==> src/rtl/aes_pkg.sv <==
// aes_pkg: scheduler state type, default AES geometry and byte-level round helpers.
// State layout: byte 0 in [127:120], column-major (byte r+4c is row r, column c).
package aes_pkg;

    localparam int DEF_WORD = 32;
    localparam int DEF_NB   = 4;
    localparam int DEF_NR   = 10;
    localparam int BLK_W    = DEF_WORD * DEF_NB;

    typedef enum logic [1:0] {
        IDLE  = 2'd0,
        ISSUE = 2'd1,
        WAIT  = 2'd2,
        DONE  = 2'd3
    } sched_state_t;

    function automatic logic [7:0] xtime(input logic [7:0] b);
        return {b[6:0], 1'b0} ^ (b[7] ? 8'h1b : 8'h00);
    endfunction

    // Row r rotates left by r columns.
    function automatic logic [BLK_W-1:0] shift_rows(input logic [BLK_W-1:0] s);
        logic [BLK_W-1:0] r;
        r = '0;
        for (int c = 0; c < 4; c++)
            for (int row = 0; row < 4; row++)
                r[BLK_W-1-8*(row+4*c) -: 8] = s[BLK_W-1-8*(row+4*((c+row)%4)) -: 8];
        return r;
    endfunction

    function automatic logic [BLK_W-1:0] mix_columns(input logic [BLK_W-1:0] s);
        logic [BLK_W-1:0] r;
        logic [7:0]       a0, a1, a2, a3;
        r = '0;
        for (int c = 0; c < 4; c++) begin
            a0 = s[BLK_W-1-32*c      -: 8];
            a1 = s[BLK_W-1-32*c-8    -: 8];
            a2 = s[BLK_W-1-32*c-16   -: 8];
            a3 = s[BLK_W-1-32*c-24   -: 8];
            r[BLK_W-1-32*c    -: 8] = xtime(a0) ^ xtime(a1) ^ a1 ^ a2 ^ a3;
            r[BLK_W-1-32*c-8  -: 8] = a0 ^ xtime(a1) ^ xtime(a2) ^ a2 ^ a3;
            r[BLK_W-1-32*c-16 -: 8] = a0 ^ a1 ^ xtime(a2) ^ xtime(a3) ^ a3;
            r[BLK_W-1-32*c-24 -: 8] = xtime(a0) ^ a0 ^ a1 ^ a2 ^ xtime(a3);
        end
        return r;
    endfunction

endpackage

==> src/rtl/aes_round_tail.sv <==
// aes_round_tail: ShiftRows -> MixColumns (bypassed on the last round) -> AddRoundKey.
// Latency: purely combinational, zero cycles.
// Backpressure: none; the owning scheduler qualifies the result with its own handshake.
module aes_round_tail
    import aes_pkg::*;
(
    input  logic [BLK_W-1:0] sb_block,
    input  logic [BLK_W-1:0] rk,
    input  logic             last_round,
    output logic [BLK_W-1:0] nxt
);

    logic [BLK_W-1:0] sr;

    assign sr  = shift_rows(sb_block);
    assign nxt = (last_round ? sr : mix_columns(sr)) ^ rk;

endmodule

==> src/rtl/aes_round_sched.sv <==
// aes_round_sched: iterative AES encryption scheduler driving one shared external SUBBYTES per round.
// Latency: o_valid 2*NR+1 cycles after accept with a 1-cycle SUBBYTES; each extra S-box cycle adds one per round.
// Backpressure: one block in flight, o_ready low until ciphertext is taken; AES_ROUND_SCHED_WDOG_EN adds a WAIT watchdog and sticky o_err.
module aes_round_sched
    import aes_pkg::*;
#(
    parameter int WORD = DEF_WORD,
    parameter int NB   = DEF_NB,
    parameter int NR   = DEF_NR
) (
    input  logic               clk,
    input  logic               rst,
    input  logic               i_valid,
    output logic               o_ready,
    input  logic [WORD*NB-1:0] i_block,
    output logic [3:0]         o_rk_idx,
    input  logic [WORD*NB-1:0] i_rk,
    output logic               o_sb_valid,
    output logic [WORD*NB-1:0] o_sb_block,
    input  logic               i_sb_valid,
    input  logic [WORD*NB-1:0] i_sb_block,
    output logic               o_valid,
    input  logic               i_ready,
    output logic [WORD*NB-1:0] o_block,
`ifdef AES_ROUND_SCHED_WDOG_EN
    output logic               o_err,
`endif
    output logic               o_busy
);

    localparam logic [3:0] LAST_RND = 4'(NR);

    sched_state_t      state_q;
    logic [3:0]        round_q;
    logic [WORD*NB-1:0] blk_q;
    logic [WORD*NB-1:0] tail_nxt;

`ifdef AES_ROUND_SCHED_WDOG_EN
    logic [3:0] wd_q;
    logic       err_q;
    assign o_err = err_q;
`endif

    aes_round_tail u_tail (
        .sb_block   (i_sb_block),
        .rk         (i_rk),
        .last_round (round_q == LAST_RND),
        .nxt        (tail_nxt)
    );

    // Every output decodes from registered state only.
    assign o_ready    = (state_q == IDLE);
    assign o_busy     = (state_q != IDLE);
    assign o_sb_valid = (state_q == ISSUE);
    assign o_sb_block = blk_q;
    assign o_rk_idx   = (state_q == WAIT) ? round_q : 4'd0;
    assign o_valid    = (state_q == DONE);
    assign o_block    = (state_q == DONE) ? blk_q : '0;

    always_ff @(posedge clk) begin
        if (!rst) begin
            state_q <= IDLE;
            round_q <= 4'd0;
            blk_q   <= '0;
`ifdef AES_ROUND_SCHED_WDOG_EN
            wd_q    <= 4'd0;
            err_q   <= 1'b0;
`endif
        end else begin
            case (state_q)
                IDLE: begin
                    if (i_valid) begin
                        blk_q   <= i_block ^ i_rk;
                        round_q <= 4'd1;
                        state_q <= ISSUE;
                    end
                end
                ISSUE: begin
                    state_q <= WAIT;
`ifdef AES_ROUND_SCHED_WDOG_EN
                    wd_q    <= 4'd0;
`endif
                end
                WAIT: begin
                    if (i_sb_valid) begin
                        blk_q <= tail_nxt;
                        if (round_q == LAST_RND) begin
                            state_q <= DONE;
                        end else begin
                            round_q <= round_q + 4'd1;
                            state_q <= ISSUE;
                        end
                    end
`ifdef AES_ROUND_SCHED_WDOG_EN
                    // Fifteenth silent WAIT cycle: abandon the block.
                    else if (wd_q == 4'd14) begin
                        err_q   <= 1'b1;
                        state_q <= IDLE;
                    end else begin
                        wd_q <= wd_q + 4'd1;
                    end
`endif
                end
                DONE: begin
                    if (i_ready) state_q <= IDLE;
                end
                default: state_q <= IDLE;
            endcase
        end
    end

endmodule

==> config.mk <==
export PLATFORM = ihp-sg13g2
export DESIGN_NAME = aes_round_sched
export DESIGN_NICKNAME = d
export VERILOG_FILES = /design/src/rtl/aes_pkg.sv /design/src/rtl/aes_round_tail.sv /design/src/rtl/aes_round_sched.sv
export SDC_FILE = /design/constraint.sdc
export NUM_CORES = 1
export LEC_CHECK = 0
export BUFFER_PORTS_ARGS = -buffer_cell sg13g2_buf_2
export CAP_MARGIN = 20
export CORE_MARGIN = 20
export CORE_UTILIZATION = 53
export DETAILED_ROUTE_END_ITERATION = 12
export PLACE_DENSITY = 0.94
export SYNTH_ARGS = -nofsm -noshare
export SYNTH_HDL_FRONTEND = slang
export SYNTH_SLANG_ARGS = --single-unit
==> constraint.sdc <==
create_clock -name clk -period 1.7 [get_ports clk]
set_input_delay 0.255 -clock clk [delete_from_list [all_inputs] [get_ports clk]]
set_output_delay 0.255 -clock clk [all_outputs]
set_load 0.02 [all_outputs]
==> results of run 1 <==
state kept, by name (all words and copies together) (netlist names):
register,count
o_sb_block,128
round_q,4
state_q,2
report_power, final:
part           switching (mW)  internal (mW)  total, mW
clock network            1.40           2.80       4.20
registers               0.212           4.71       4.92
logic                    1.88           1.37       3.25
path summary, 6_finish.rpt:
| check | start | to | slack (ps) | cells after the start |
|---|---|---|---|---|
| max reg2reg | round_q[1] | o_sb_block[9] | 80 | 10 |
| min | i_ready | state_q[0] | 100 | 4 |
| max | round_q[1] | o_sb_block[9] | 80 | 10 |
| min reg2reg | o_sb_block[112] | o_sb_block[112] | 340 | 2 |
worst register-to-register path, delay by kind of cell (launching register included):
kind                   cells  stage delay (ps)
AND/OR/NAND/NOR            3              450
buffers and inverters      4              490
XOR/XNOR                   1              130
AO/OA/AOI/OAI              2              170
flip-flops                 1              230
cell type report:
cell class                      instances  area [um2]  share of cell area [%]
Sequential cell                       134        6570                    19.3
Multi-Input combinational cell       1403       16400                    48.4
Clock buffer                           49        1500                    4.43
Tie cell                              134         973                    2.86
Clock inverter                          6        32.7                  0.0962
Timing Repair Buffer                  939        8420                    24.8
Inverter                                4        21.8                  0.0641
layer usage:
| metal | routed length [um] | vias up | global-route usage [%] |
|---|---|---|---|
| Metal1 | - | 7939 | - |
| Metal2 | 42600 | 8351 | 41.8 |
| Metal3 | 41400 | 1540 | 26.0 |
| Metal4 | 9930 | 41 | 1.37 |
| Metal5 | 267 | - | 0 |
cells by family (layout without fill, tap and decap cells):
logic type / Yosys count / in the layout / share of synthesized area, %
other cells: 1 / 134 / 0.0272
flops: 134 / 134 / 24.6
buf+inv: 287 / 998 / 13.9
simple gates: 603 / 603 / 23.3
xor+xnor: 487 / 487 / 26.5
compound gates: 313 / 313 / 11.8
cells in the final DEF (no fill, tap or decap), types with 81 or more instances in the layout:
| cell | count |
|---|---|
| a21oi_1 | 126 |
| and2_1 | 131 |
| buf_1 | 212 |
| buf_2 | 704 |
| dfrbpq_1 | 132 |
| nand2_1 | 85 |
| nand3_1 | 81 |
| nand4_1 | 161 |
| o21ai_1 | 131 |
| tiehi | 134 |
| xnor2_1 | 299 |
| xor2_1 | 188 |
metrics by stage:
step,area (um2),hold slack (ps)
after floorplan,27700,316
after global placement,32300,326
after detailed placement,32300,336
after CTS,33900,69.3
after global routing,34000,59.6
final,34000,96.0
what timing repair did:
| item | 4_1_cts | 5_1_grt |
|---|---|---|
| setup endpoints to repair | 58 | 92 |
| gates resized for setup | 9 | 11 |
| setup buffers | 3 | 4 |
| pin swaps | 0 | 1 |
| gates cloned | 0 | 0 |
==> metrics.txt, run 1 <==
status=finished, violations left; failing checks=fanout limit; Layout fillers=2,219; Layout area overhead=27.1%; Worst-Skew Late Latency=370 ps; period utilization=a little over nine tenths; Final ANT Viol Nets=0; Rows=58; Syn Area/Cell=around 15 um2; cts bufs inserted=49; Placed Instances=2,607; CTS tree=built; first-pass GRT wire length=between 100,000 and 150,000 um; crit path launch type=flip-flop; Clock Tree Root=buf_8; Peak VDD IR=around 10 mV; Fmax achieved=between 600 and 700 MHz; Cell Chain, Critical Path=nor2b_2 > and2_2 > buf_2 > buf_2 > buf_2 > buf_1 > and3_1 > a221oi_1 > xor2_1 > a21oi_1; Overall Power=12.4 mW; most frequent CP cell=buf_2; Initial DRC Count=between 2,000 and 2,500; Max stage delay on crit path=230 ps; CTS sink cnt=approximately 130; HP Class=primary input to flip-flop; Worst Setup End Kind=flip-flop; register area share after synthesis=24.6%; relative slew slack=82.8%; min Tclk post-route=1620 ps; Max-cap violations=0; Top Ports=653; Worst-path clk slew=30 ps; Pins Over Slew Limit=0; Crit path required time=1930 ps; P_leak=between 1000 and 1500 nW; layout cell share with drive strength beyond 1=between 20 and 30%; WS Path Type=flip-flop to flip-flop; area of the core=49,100 um2; Final Util=between 60% and 70%; setup ws final=83.0 ps; TritonRoute pass-1 iters=7; Tot GR Track Use=16.8%; Synth top area share=between 20% and 30%; IO Port Bufs=between 600 and 700; Synth Flop Type=dfrbpq_1; pins over their fanout limit=1; Final GP Congestion=approximately 0.68; WL final=approximately 94,000 um; Tapcell Cnt=0; Post-CTS Hold Buffers=0; clock skew after layout=8.51 ps; total grt overflow=0; Non-Filler Instances=about 2,700; Synth Register Bits=134; final hold violation count=0; Max H-tree Level=5; Worst EP arrival=1850 ps; Post-synth top cells=xnor2_1 (299), xor2_1 (188), nand4_1 (161), dfrbpq_1 (134), and2_1 (133); unrepaired setup endpoints after global routing=false; Clock Tree Buf Depth=3; wire per inst=35.3 um; number of distinct library cells after synthesis=29; buffers and inverters on the worst path=4; Worst Path Max Fanout=8; final net count=~3,100; vias in the first global route=16,400; critical path's slowest cell=dfrbpq_1; Initial Util=54.4%; die width=between 200 and 300 um; Mapped Area=26,700 um2; hpwl dp=slightly below 80,000 um; Mapped Cells=1,825; vias per cell=about 6.7; setup total negative slack=0 ps; area leader, netlist=dfrbpq_1; DRC viols=0; delay-heaviest family, CP=buffers and inverters; Pwr per Cell Area=364 nW/um2; die area=70,000 um2; Synth Warn #=1; initial antenna violation count=0; dpl ws=-94.9 ps; ANT cells=0; largest net degree at the start of global routing=17; Least-Margin Pin Slew=432 ps; most common cell in the netlist=xnor2_1; via count=~18,000; top cells by area, synth=dfrbpq_1 (25%), xnor2_1 (16%), xor2_1 (10%), nand4_1 (6.6%), buf_8 (5.5%); Die Span Y=about 260 um; Final setup violation count=0
Power figures use the tool's default switching activity.
==> inputs of run 2 (changes only) <==
Settings changed: PLACE_DENSITY 0.94 to 0.93, SYNTH_HIERARCHICAL set to 1.
==> metrics.txt, run 2 <==
final hold violation count=0; period utilization=94.8%; Final GP Congestion=0.662; FF-to-FF path depth=11; first-pass GRT wire length=129,000 um; Pins Over Slew Limit=0; Syn Area/Cell=~15 um2; register area share after synthesis=between 20% and 30%; post-synthesis compound-gate area fraction=10.4%; Simple-Gate Fraction of Synth Area=22.3%; Die Span Y=269 um; Top Ports=653; TritonRoute pass-1 iters=4; final net count=3,184; Synth Register Bits=about 130; crit path launch type=flip-flop; WL final=90,600 um; Max stage delay on crit path=230 ps; vias in the first global route=16,000; Fmax achieved=621 MHz; Mapped Cells=1,903; die width=269 um; Synth Warn #=4; Layout fillers=2,284; most common cell after layout, fill and taps aside=buf_2; RR Startpoint=round_q[2]; WHS=113 ps; top cells by area, synth=dfrbpq_1 (24%), xor2_1 (19%), xnor2_1 (18%), nor3_2 (7.1%), nor2_1 (6.9%); DRC viols=0; Worst Hold Path Cells=3; Non-Filler Instances=roughly 2,800; Least-Margin Pin Slew=324 ps; via count=16,700; delay-heaviest family, CP=buffers and inverters; Clock Tree Root=buf_8; Layout area overhead=29.6%; die area=72,300 um2; pins over their fanout limit=1; Worst Path Max Fanout=8; Peak VDD IR=16.2 mV; Mapped Area=27,800 um2; Worst Setup End Kind=output port; largest net degree at the start of global routing=17; Hold Path Origin=i_ready; mux share of post-synthesis cell area=0.137%; wire per inst=32.4 um; Initial DRC Count=1,456; largest family of logic cells by synthesized area=XOR/XNOR gates; Max-cap violations=0; flop2flop setup slack=around 110 ps; Final Util=a little over two thirds; Worst Hold End=state_q[0]; Worst-Skew Late Latency=370 ps; Tot GR Track Use=about 16%; area of the core=between 50,000 and 60,000 um2; Pwr per Cell Area=365 nW/um2; RR Endpoint=o_sb_block[85]; Worst EP arrival=1360 ps; Post-synth top cells=xor2_1 (356), xnor2_1 (341), nor2_1 (263), dfrbpq_1 (134), and2_1 (133); Synth Flop Type=dfrbpq_1; Final setup violation count=0; area leader, netlist=dfrbpq_1; setup total negative slack=0 ps; Rows=between 50 and 60; total grt overflow=0; Placed Instances=2,743; P_leak=1240 nW; Tapcell Cnt=0; Worst-path clk slew=30 ps; cts bufs inserted=49; initial antenna violation count=0; Max H-tree Level=5; ANT cells=0; unrepaired setup endpoints after global routing=true; CTS tree=built; status=finished, violations left; Synth top area share=23.6%; failing checks=fanout limit; HP Class=primary input to flip-flop; Crit path required time=1440 ps; most common cell in the netlist=xor2_1; vias per cell=5.96; WS Path Type=flip-flop to output port; layout cell share with drive strength beyond 1=between 30% and 40%; CTS sink cnt=134; Initial Util=between 50% and 60%; buffers and inverters on the worst path=4; post-synthesis xor/xnor area fraction=36.4%; min Tclk post-route=between 1500 and 2000 ps; relative slew slack=87.1%; Cell Chain, Critical Path=and2_1 > buf_8 > buf_1 > buf_1 > and2_1 > buf_2; critical path's slowest cell=dfrbpq_2; hpwl dp=77,000 um; clock skew after layout=7.45 ps; Final ANT Viol Nets=0; commonest non-fill, non-tap cells in the layout=buf_2 (702), xor2_1 (356), xnor2_1 (341); max reg flops=128; IO Port Bufs=approximately 650; Clock Tree Buf Depth=3; number of distinct library cells after synthesis=29
[run 2: cell count changes after synthesis, moves of 45 or more]
cell,before,now
buf_8,62,16
buf_2,119,45
and3_1,48,0
nand2_1,85,130
nand4_1,161,0
nand3_1,81,3
a21oi_1,126,3
a21o_1,0,128
xor2_1,188,356
nor3_2,0,120
nor2_1,3,263
a221oi_1,48,2
or4_1,78,0
[run 2: final cells by class]
| class | count | area (um2) | share of cell area [%] |
|---|---|---|---|
| sequential | 134 | 6570 | 18.3 |
| clock inverter | 6 | 32.7 | 0.0908 |
| clock buffer | 49 | 1500 | 4.18 |
| timing repair buffer | 840 | 7610 | 21.1 |
| inverter | 5 | 27.2 | 0.0756 |
| tie | 134 | 973 | 2.70 |
| multi-input combinational | 1631 | 19300 | 53.6 |
[run 2: worst max-delay path by stage]
stage | from | end | slack [ps] | cells after the start
finish | state_q[1] | o_block[104] | 90 | 6
global route | state_q[1] | o_block[99] | -6 | 6
CTS | state_q[0] | o_block[54] | 20 | 6
detailed placement | round_q[2] | o_sb_block[38] | -30 | 11
global placement | round_q[2] | o_sb_block[101] | 130 | 11
floorplan | i_sb_block[55] | o_sb_block[92] | 330 | 9
[run 2: routing by layer]
layer | wire length, um | global-route usage, % | part of all wire (%) | up-vias
Metal5 | 50 | 0 | 0.055 | -
Metal2 | 44600 | 39.5 | 49 | 7911
Metal4 | 6670 | 0.778 | 7.4 | 5
Metal1 | - | - | - | 7806
Metal3 | 39300 | 24.1 | 43 | 968
[run 2: through the flow]
step           instance area, um2  worst slack [ps]  power (mW)
2_1_floorplan               28700               329        7.63
3_3_place_gp                34300               134        8.77
3_5_place_dp                34300             -30.9        8.93
4_1_cts                     35900              20.6        13.1
5_1_grt                     36000             -5.75        13.6
6_report                    36000              88.6        13.1
[run 2: kinds of logic (layout without fill, tap and decap cells)]
| group | count (synthesis) | after routing |
|---|---|---|
| xor gates and xnor gates | 697 | 697 |
| other | 1 | 134 |
| buffers and inverters | 137 | 900 |
| muxes | 2 | 2 |
| and+or+nand+nor | 666 | 666 |
| DFF | 134 | 134 |
| AOI/OAI and AO/OA | 266 | 266 |
[run 2: timing repair]
action / CTS / global route
setup buffers: 1 / 0
gates resized for setup: 7 / 27
pin swaps: 0 / 3
endpoints found under the setup margin: 53 / 125
hold buffers: 0 / 0
[run 2: power by group]
part	total, mW	switching (mW)	internal [mW]
Combinational	4.17	2.28	1.89
Clock	4.12	1.32	2.80
Sequential	4.86	0.192	4.67
Total	13.1	3.79	9.35
[run 2: worst register-to-register path: stages, from the launching register on]
cell	delay, ps
dfrbpq_1	210
nand2b_2	150
nor2_2	110
buf_8	120
buf_2	120
buf_1	170
nand2_1	80
o21ai_1	90
xor2_1	150
nor2_1	70
nor3_2	110
a21o_1	90
==> inputs of run 3 (changes only) <==
Settings changed: PLACE_DENSITY 0.93 to 0.94, SYNTH_HIERARCHICAL 1 to not set.
Clock period 1.7 ns to 1.5 ns, I/O delays scaled along.
==> metrics.txt, run 3 (synthesis results as in run 1) <==
total grt overflow=0; Fmax achieved=a little over 600 MHz; Peak VDD IR=10.4 mV; Crit path required time=~1700 ps; most common cell after layout, fill and taps aside=buf_2; commonest non-fill, non-tap cells in the layout=buf_2 (672), xnor2_1 (299), buf_1 (198); Worst EP arrival=1860 ps; Worst Path Max Fanout=8; Rows=58; via count=about 19,000; pins over their fanout limit=1; Final GP Congestion=0.674; area of the core=between 40,000 and 50,000 um2; Worst Setup End Kind=flip-flop; Tapcell Cnt=0; cts bufs inserted=49; Max-cap violations=0; Worst-path clk slew=30 ps; die area=about 70,000 um2; Initial Util=54.4%; crit path launch type=flip-flop; Pins Over Slew Limit=0; vias per cell=7.02; Max H-tree Level=5; final hold violation count=0; Pwr per Cell Area=400 nW/um2; IO Port Bufs=around 650; Final setup violation count=5; max reg flops=128; Layout area overhead=34.6%; status=finished, violations left; Top Ports=653; Least-Margin Pin Slew=421 ps; initial antenna violation count=0; Initial DRC Count=roughly 2,300; layout cell share with drive strength beyond 1=32.5%; vias in the first global route=17,200; Tot GR Track Use=about 18%; hpwl dp=79,400 um; unrepaired setup endpoints after global routing=true; critical path's slowest cell=xor2_1; WHS=75.2 ps; WL final=105,000 um; largest net degree at the start of global routing=17; TritonRoute pass-1 iters=7; Worst-Skew Late Latency=370 ps; wire per inst=38.5 um; dpl ws=-272 ps; HP Class=primary input to flip-flop; CTS sink cnt=between 100 and 150; Cell Chain, Critical Path=nor2b_2 > and2_2 > buf_8 > nor2_2 > buf_8 > buf_4 > buf_4 > a221oi_1 > xor2_1 > a21oi_2; delay-heaviest family, CP=buffers and inverters; Max stage delay on crit path=260 ps; min Tclk post-route=1620 ps; period utilization=108%; clock skew after layout=about 9.5 ps; ANT cells=0; setup ws final=-117 ps; Clock Tree Root=buf_8; DRC viols=0; setup total negative slack=-125 ps; relative slew slack=83.2%; die width=265 um; failing checks=fanout limit, setup timing; CTS tree=built; first-pass GRT wire length=140,000 um; buffers and inverters on the worst path=4; final net count=about 3,100; Clock Tree Buf Depth=3; P_leak=1210 nW; Die Span Y=265 um; Final ANT Viol Nets=0; WS Path Type=flip-flop to flip-flop; Post-CTS Hold Buffers=0
-- run 3: cell count changes in the layout (fill, tap and decap cells not counted), moves of 78 or more --
cell / before / now
a21oi_1: 3 / 124
nand4_1: 0 / 161
buf_1: 119 / 198
nor2_1: 261 / 3
xor2_1: 356 / 188
nor3_2: 120 / 0
nand3_1: 3 / 81
a21o_1: 128 / 0
or4_1: 0 / 78
-- run 3: worst reg2reg max path, stage delays in order, from the launching register on --
cell	delay, ps
dfrbpq_2	200
nor2b_2	120
and2_2	130
buf_8	90
nor2_2	50
buf_8	90
buf_4	90
buf_4	100
a221oi_1	250
xor2_1	260
a21oi_2	120
-- run 3: final timing paths --
kind | slack [ps] | depth (start not counted) | endpoint | from
min | 80 | 3 | o_sb_block[24] | i_rk[24]
max reg2reg | -120 | 10 | o_sb_block[20] | round_q[3]
max | -120 | 10 | o_sb_block[20] | round_q[3]
min reg2reg | 340 | 2 | o_sb_block[69] | o_sb_block[69]
-- run 3: per-layer routing --
| layer | track usage, % | vias up | routed length [um] |
|---|---|---|---|
| Metal1 | - | 8044 | - |
| Metal2 | 43.9 | 8950 | 46000 |
| Metal3 | 26.2 | 2039 | 42900 |
| Metal4 | 3.20 | 70 | 15500 |
| Metal5 | 0 | - | 342 |
-- run 3: metrics by stage --
step	cells	util (%)	area, um2	power [mW]
after floorplan	1958	-	27700	7.93
after global placement	2651	66.9	32900	9.06
after detailed placement	2655	67.0	32900	9.24
after CTS	2716	71.5	35100	14.0
after global routing	2720	73.2	36000	14.7
final	2720	73.2	36000	14.4
-- run 3: timing repair --
item / in CTS / in global routing
setup buffers: 7 / 5
pin swaps: 1 / 16
gates resized for setup: 73 / 104
endpoints found under the setup margin: 197 / 213
-- run 3: layout make-up --
cell class	count	area, um2
Sequential cell	134	6570
Timing Repair Buffer	990	10400
Clock inverter	6	32.7
Multi-Input combinational cell	1403	16500
Fill cell	1886	13200
Inverter	4	21.8
Tie cell	134	973
Clock buffer	49	1500
-- run 3: where the power goes --
part,internal (mW),switching [mW]
Combinational,1.68,2.29
Sequential,5.34,0.256
Clock,3.18,1.63
Total,10.2,4.18
